==> src/rtl/slice_sequencer.sv <==
// Time-multiplexed field extractor: captures one wide word and emits its
// FIELD_WIDTH-bit fields one per out_valid/out_ready handshake, MSB- or LSB-first.
module slice_sequencer #(
  parameter int unsigned INPUT_DATA_WIDTH  = 32,
  parameter int unsigned FIELD_WIDTH       = 8,
  parameter int unsigned OFFSET_REL_TO_MSB = 1,
  parameter int unsigned MAX_FIELDS        = INPUT_DATA_WIDTH / FIELD_WIDTH,
  parameter int unsigned CW                = $clog2(MAX_FIELDS + 1)
) (
  input  logic                        clk,
  input  logic                        rst,
  input  logic [CW-1:0]               cfg_num_fields,
  input  logic [INPUT_DATA_WIDTH-1:0] in_data,
  input  logic                        in_valid,
  output logic                        in_ready,
  output logic [FIELD_WIDTH-1:0]      out_data,
  output logic [CW-1:0]               out_index,
  output logic                        out_last,
  output logic                        out_valid,
  input  logic                        out_ready,
  output logic                        busy
);

  localparam int unsigned W  = INPUT_DATA_WIDTH;
  localparam int unsigned SW = $clog2(INPUT_DATA_WIDTH) + 1;

  typedef enum logic [0:0] {
    IDLE = 1'b0,
    EMIT = 1'b1
  } state_t;

  state_t state, next_state;

  logic [W-1:0]           word_q, word_d;
  logic [CW-1:0]          k_q, k_d;
  logic [CW-1:0]          n_q, n_d;
  logic [CW-1:0]          eff_count;
  logic                   accept;
  logic                   at_last;
  logic                   in_ready_d;
  logic                   out_valid_d;
  logic [FIELD_WIDTH-1:0] out_data_d;
  logic [CW-1:0]          out_index_d;
  logic                   out_last_d;

  // Field k of a word, counted from the configured end.
  function automatic logic [FIELD_WIDTH-1:0] select_field(input logic [W-1:0] word,
                                                           input logic [CW-1:0] k);
    logic [SW-1:0] sh;
    logic [W-1:0]  t;
    sh = SW'(k) * SW'(FIELD_WIDTH);
    if (OFFSET_REL_TO_MSB != 0) begin
      t = word << sh;
      return t[W-1 -: FIELD_WIDTH];
    end else begin
      t = word >> sh;
      return t[FIELD_WIDTH-1:0];
    end
  endfunction

  // Zero or oversized requests fall back to a full word.
  always_comb begin
    eff_count = cfg_num_fields;
    if (cfg_num_fields == '0 || cfg_num_fields > CW'(MAX_FIELDS)) begin
      eff_count = CW'(MAX_FIELDS);
    end
  end

  assign accept  = (state == IDLE) && in_valid && in_ready;
  assign at_last = (k_q == n_q - CW'(1));

  always_ff @(posedge clk or posedge rst) begin
    if (rst) begin
      state <= IDLE;
    end else begin
      state <= next_state;
    end
  end

  always_comb begin
    next_state = state;
    case (state)
      IDLE:    if (accept) next_state = EMIT;
      EMIT:    if (out_ready && at_last) next_state = IDLE;
      default: next_state = IDLE;
    endcase
  end

  // Next-cycle values for the datapath and every registered output.
  always_comb begin
    word_d = word_q;
    k_d    = k_q;
    n_d    = n_q;
    if (accept) begin
      word_d = in_data;
      k_d    = '0;
      n_d    = eff_count;
    end else if (state == EMIT && out_ready && !at_last) begin
      k_d = k_q + CW'(1);
    end

    in_ready_d  = (next_state == IDLE);
    out_valid_d = (next_state == EMIT);
    out_data_d  = '0;
    out_index_d = '0;
    out_last_d  = 1'b0;
    if (out_valid_d) begin
      out_data_d  = select_field(word_d, k_d);
      out_index_d = k_d;
      out_last_d  = (k_d == n_d - CW'(1));
    end
  end

  always_ff @(posedge clk or posedge rst) begin
    if (rst) begin
      word_q    <= '0;
      k_q       <= '0;
      n_q       <= '0;
      in_ready  <= 1'b0;
      out_valid <= 1'b0;
      out_data  <= '0;
      out_index <= '0;
      out_last  <= 1'b0;
    end else begin
      word_q    <= word_d;
      k_q       <= k_d;
      n_q       <= n_d;
      in_ready  <= in_ready_d;
      out_valid <= out_valid_d;
      out_data  <= out_data_d;
      out_index <= out_index_d;
      out_last  <= out_last_d;
    end
  end

  assign busy = (state == EMIT);

endmodule
==> config.mk <==
export PLATFORM = ihp-sg13g2
export DESIGN_NAME = slice_sequencer
export DESIGN_NICKNAME = d
export VERILOG_FILES = /design/src/rtl/slice_sequencer.sv
export SDC_FILE = /design/constraint.sdc
export NUM_CORES = 1
export LEC_CHECK = 0
export ABC_AREA = 1
export BUFFER_PORTS_ARGS = -buffer_cell sg13g2_buf_2
export CORE_MARGIN = 20
export CORE_UTILIZATION = 49
export DETAILED_ROUTE_END_ITERATION = 12
export HOLD_SLACK_MARGIN = 0.12
export PLACE_DENSITY = 0.8
export SYNTH_ARGS = -nofsm -noshare
export SYNTH_HDL_FRONTEND = slang
export SYNTH_SLANG_ARGS = --single-unit
==> constraint.sdc <==
create_clock -name clk -period 1.45 [get_ports clk]
set_clock_uncertainty 0.15 [all_clocks]
set_input_delay 0.29 -clock clk [delete_from_list [all_inputs] [get_ports clk]]
set_output_delay 0.29 -clock clk [all_outputs]
set_load 0.005 [all_outputs]
==> impl_metrics.csv, run 1 <==
group,metric,value,unit
outcome,status,"complete, but fails checks",
outcome,violations,"negative setup slack",
logic_synthesis,synth_top_area_share,57.4,%
route,wire_per_inst,24.8,µm
sta,relSlewSlack,91.0,%
route,drc,0,
sta,hold_violations,0,
clocking,cts_tree,"built",
floorplanning,rows,24,
floorplanning,initial_core_util,51.7,%
power,peakVddDrop,8.47,mV
logic_synthesis,synth_nets,278,
logic_synthesis,yosysSeqAreaShare,57.4,%
sta,fanout_violations,0,
sta,fmax,666,MHz
place,dpl.hpwl,6.62,mm
place,gp_congestion,0.513,
grt,grt_start_max_net_pins,9,
setup_path,worstPathRequired,1.43,ns
route,vias_per_cell,5.56,
clocking,numCtsBuffers,9,
setup_path,r2r_slack,-0.05,ns
grt,grt-ovfl-total,0,
route,wl_metal2,5.37,mm
power,p_per_area,1030,nW/µm²
sta,finalCritPeriodShare,104,%
grt,grtUsageTotal,7.03,%
layout,antenna_cells,0,
sta,setup_ws,-0.0513,ns
logic_synthesis,synth_seq_cells,52,
setup_path,cp-end-kind,"flip-flop",
clocking,clock-root-buffer,"buf_4",
layout,fin_nets,425,
logic_synthesis,netlist_area,4430,µm²
sta,finalSetupViolCount,9,
sta,holdWs,0.138,ns
route,postRouteAntennaNets,0,
layout,nFillCells,321,
route,wl,9.63,mm
route,metal3_length,3.91,mm
floorplanning,top_level_ports,54,
layout,fin_cells,388,
layout,utilization,73.4,%
grt,antenna_found_initial,0,
logic_synthesis,ys_types,21,
sta,worst_slew_pin_slew,0.226,ns
layout,layout-drive-gt1-share,41.5,%
logic_synthesis,synth.avg_cell_area,18.6,µm²
place,io_buffers,53,
logic_synthesis,ys_warn_count,1,
route,vias,2158,
floorplanning,fp.dieW,135,µm
sta,fin_crit,1.50,ns
clocking,htree_levels,3,
route,first_iter_violations,118,
setup_path,critPathLaunchType,"flip-flop",
power,finalPower,0.00648,W
flow_run,cap_violations,0,
grt,grt_first_pass_wirelength,14.2,mm
layout,layout_common_cells,"buf_2 (64), nand2_2 (49), dfrbpq_1 (45)",
clocking,clk_path_buf_depth,2,
setup_path,criticalPathCategory,"flip-flop to flip-flop",
floorplanning,taps,0,
route,dr_wl_metal4,353,µm
clocking,cts.clk_slew.worst_paths,0.05,ns
place,dp_slack,-0.113,ns
layout,area_growth,41.9,%
power,p_leak,208,nW
logic_synthesis,synth.area.top_cells,"dfrbpq_1 (57%), mux2_1 (13%), nand2_1 (10%), nand3_1 (4.5%), a21oi_1 (2.7%)",
sta,drv_slew,0,
floorplanning,die_h,135,µm
sta,rsz0062_at_grt,"true",
place,dp.cells,325,
logic_synthesis,yosys.area.top_type,"dfrbpq_1",
clocking,cts.sinks,52,
floorplanning,core,8580,µm²
worst_hold_path,hold_class,"primary input to flip-flop",
grt,grt_pass1_vias,2251,
layout,layout_commonest_cell,"buf_2",
logic_synthesis,synthCells,239,
floorplanning,die_area,18300,µm²
setup_path,cp.arrival,1.48,ns
clocking,insertion_delay,0.24,ns
route,drt_pass1_iterations,4,
setup_path,cp_max_fo,7,
sequential cells by signal, summed over array words and instances, names as in the netlist:
signal and flops:
in_ready 1, k_q 3, n_q 3, out_data 8
out_index 3, out_last 1, out_valid 1, word_q 32
layer usage:
metal / global-route usage (%) / up-vias / share of wire, %
Metal5: 0 / - / 0
Metal2: 18.2 / 979 / 56
Metal3: 10.8 / 62 / 41
Metal4: 0 / 0 / 3.7
Metal1: - / 1117 / -
critical path, cell delays in order (launching register included):
cell	delay, ns
dfrbpq_2	0.23
xor2_1	0.12
nand2_1	0.06
nand2_1	0.05
nand2_2	0.07
nand3_1	0.06
buf_4	0.12
buf_1	0.08
nand2_2	0.13
buf_8	0.14
nand2_2	0.03
nand2_2	0.06
nand2_2	0.04
a21oi_2	0.05
worst paths after layout:
check | cells after the start | startpoint | to
worst max-delay path | 13 | n_q[1] | out_data[2]
worst min-delay path | 2 | in_data[11] | word_q[11]
worst max register to register | 13 | n_q[1] | out_data[2]
worst min register to register | 1 | word_q[4] | word_q[4]
max in group asynchronous | 4 | rst | word_q[20]
min in group asynchronous | 2 | rst | word_q[23]
cells in the mapped netlist:
library cell  number
nand4_1            1
buf_4              4
nor3_1             1
nor2_1             7
nand3b_1           1
inv_2              1
dfrbpq_1          52
nand2b_1           2
nand3_1           22
a21oi_1           13
xor2_1             2
inv_1             16
buf_8              1
buf_2              6
nor2_2             3
mux2_1            32
buf_1              1
o21ai_1            2
xnor2_1            4
nand2_2            5
nand2_1           63
what timing repair did:
| item | in CTS | in global routing |
|---|---|---|
| hold endpoints to repair | 25 | 2 |
| gates resized for setup | 9 | 60 |
| pin swaps | 8 | 14 |
| setup buffers | 9 | 14 |
| hold buffers | 25 | 2 |
| endpoints found under the setup margin | 9 | 10 |
logic make-up after synthesis:
logic type / share of synthesized area, %
and+or+nand+nor: 19.1
DFF: 57.4
muxes: 13.1
buffers and inverters: 5.36
AOI/OAI and AO/OA: 3.07
xor gates and xnor gates: 1.96
layout make-up:
type / count / area (µm²) / area share (%)
flip-flops and latches: 52 / 2560 / 40.7
multi-input cells: 158 / 1870 / 29.7
repair buffers: 148 / 1620 / 25.7
clock buffers: 9 / 131 / 2.08
inverters: 17 / 98.0 / 1.56
clock inverters: 4 / 21.8 / 0.346
metrics by stage:
step | TNS (ns) | area, µm²
after global placement | -0.104 | 5250
after global routing | -1.04 | 6290
after CTS | 0 | 5910
after floorplan | 0 | 4440
after detailed placement | -0.625 | 5250
final | -0.394 | 6290
report_power, final:
part / internal [W] / switching [W]
logic: 0.00141 / 0.00149
registers: 0.00286 / 0.000166
clock network: 0.000237 / 0.000313
total: 0.00451 / 0.00197
No activity file was read; power rests on OpenSTA's default activity.
==> run 2: changes to the inputs <==
- REMOVE_ABC_BUFFERS: not set -> 1
==> run 2 against run 1 <==
  * The run now ends clean
  * Critical endpoint is now out_last
  * Sequential share of layout area up 1.3 points
  * Clock-buffer cell count unchanged
  * Power down 5.6%
  * Die area unchanged
  * Global-route usage down 0.34 points
  * Clock power down 1%
  * Hold slack better by 0.00088 ns
==> impl_metrics.csv, run 2 (synthesized netlist as in run 1, its figures left out) <==
group,metric,value,unit
outcome,status,"finished, final reports clean",
floorplanning,rows,24,
setup_path,worstPathRequired,1.42,ns
layout,reg.largest.list,"word_q x32, out_data x8",
route,vias_per_cell,5.33,
layout,nFillCells,377,
sta,finalCritPeriodShare,98.1,%
setup_path,crit_buf_inv,2,
place,gp_congestion,0.507,
sta,rsz0062_at_grt,"true",
layout,regMostFlops,"word_q",
sta,fin_crit,1.42,ns
setup_path,cp.arrival,1.39,ns
floorplanning,initial_core_util,51.7,%
sta,fanout_violations,0,
layout,area_growth,37.5,%
place,dpl.hpwl,6.37,mm
clocking,insertion_delay,0.24,ns
route,wire_per_inst,23.2,µm
route,first_iter_violations,82,
clocking,htree_levels,3,
clocking,clock-root-buffer,"buf_4",
sta,fmax,703,MHz
setup_path,critical_path.max_stage_delay,0.21,ns
clocking,clk_path_buf_depth,2,
setup_path,cp_slowest_cell,"dfrbpq_1",
layout,antenna_cells,0,
power,finalPower,0.00612,W
layout,layout_common_cells,"buf_2 (66), dfrbpq_1 (46), nand2_2 (39)",
grt,grt_first_pass_wirelength,13.3,mm
worst_hold_path,hold_depth,2,
layout,largest_register_ffs,32,
clocking,numCtsBuffers,9,
setup_path,rr_worst_depth,9,
power,p_per_area,1000,nW/µm²
setup_path,cpLargestDelayFamily,"simple AND/OR/NAND/NOR gates",
floorplanning,taps,0,
power,p_leak,208,nW
flow_run,cap_violations,0,
grt,grt_pass1_vias,2113,
setup_path,criticalPathCategory,"flip-flop to flip-flop",
setup_path,path_cells,"nand3b_1 > buf_2 > a21oi_1 > a21oi_1 > inv_1 > nand2_1 > xnor2_1 > xnor2_1 > nor2_2",
clocking,cts_tree,"built",
setup_path,cp-end-kind,"flip-flop",
setup_path,cp_max_fo,5,
route,metal3_length,3.81,mm
grt,grt-ovfl-total,0,
layout,layout_commonest_cell,"buf_2",
layout,fin_nets,412,
sta,relSlewSlack,91.7,%
route,drt_pass1_iterations,4,
place,io_buffers,53,
worst_hold_path,hold_class,"primary input to flip-flop",
sta,worst_slew_pin_slew,0.209,ns
sta,hold_violations,0,
grt,grtUsageTotal,6.69,%
grt,grt_start_max_net_pins,9,
floorplanning,die_area,18300,µm²
route,wl_metal2,4.75,mm
clocking,cts.clk_slew.worst_paths,0.05,ns
floorplanning,fp.dieW,135,µm
sta,finalSetupViolCount,0,
route,drc,0,
setup_path,crit_cells,9,
floorplanning,core,8580,µm²
setup_path,critPathLaunchType,"flip-flop",
grt,antenna_found_initial,0,
floorplanning,die_h,135,µm
sta,setup_tns,0,ns
route,vias,1998,
route,dr_wl_metal4,136,µm
route,postRouteAntennaNets,0,
route,wl,8.70,mm
clocking,cts.sinks,52,
floorplanning,top_level_ports,54,
layout,layout-drive-gt1-share,37.3,%
power,peakVddDrop,13.5,mV
sta,drv_slew,0,
## run 2: cell type report
type / instances / area (µm²) / area share, %
Clock buffer: 9 / 131 / 2.14
Clock inverter: 4 / 21.8 / 0.357
Inverter: 17 / 94.3 / 1.55
Multi-Input combinational cell: 158 / 1810 / 29.7
Sequential cell: 52 / 2560 / 42.0
Timing Repair Buffer: 135 / 1480 / 24.3
## run 2: routing by layer
metal / GRT usage (%) / part of all wire, %
Metal2: 16.9 / 55
Metal3: 10.7 / 44
Metal4: 0 / 1.6
Metal5: 0 / 0
## run 2: report_power, final
group	switching (W)	internal [W]	total [W]
sequential	0.000159	0.00286	0.00302
combinational	0.00130	0.00125	0.00255
clock	0.000307	0.000237	0.000544
total	0.00177	0.00435	0.00612
## run 2: path summary, 6_finish.rpt
check | from | end | slack [ns]
max in group asynchronous | rst | out_index[0] | 0.58
worst max register to register | out_valid | out_last | 0.03
worst min register to register | word_q[0] | word_q[0] | 0.17
min in group asynchronous | rst | word_q[13] | 0.37
worst min-delay path | in_data[10] | word_q[10] | 0.14
worst max-delay path | out_valid | out_last | 0.03
## run 2: per-stage QoR
stage / area (µm²) / std cells / util, % / worst slack, ns / hold WS (ns)
finish: 6100 / 375 / 71.1 / 0.0276 / 0.139
global route: 6100 / 375 / 71.1 / -0.0893 / 0.126
CTS: 5850 / 372 / 68.2 / -0.00273 / 0.121
detailed placement: 5220 / 327 / 60.8 / -0.0559 / 0.163
global placement: 5220 / 327 / 60.8 / -0.0358 / 0.163
floorplan: 4290 / 227 / - / -1.27 / 0.151
## run 2: repair_timing
action	4_1_cts	5_1_grt
endpoints found under the setup margin	10	11
endpoints found under the hold margin	26	2
hold buffers	26	2
pin swaps	1	13
setup buffers	6	3
gates resized for setup	6	49
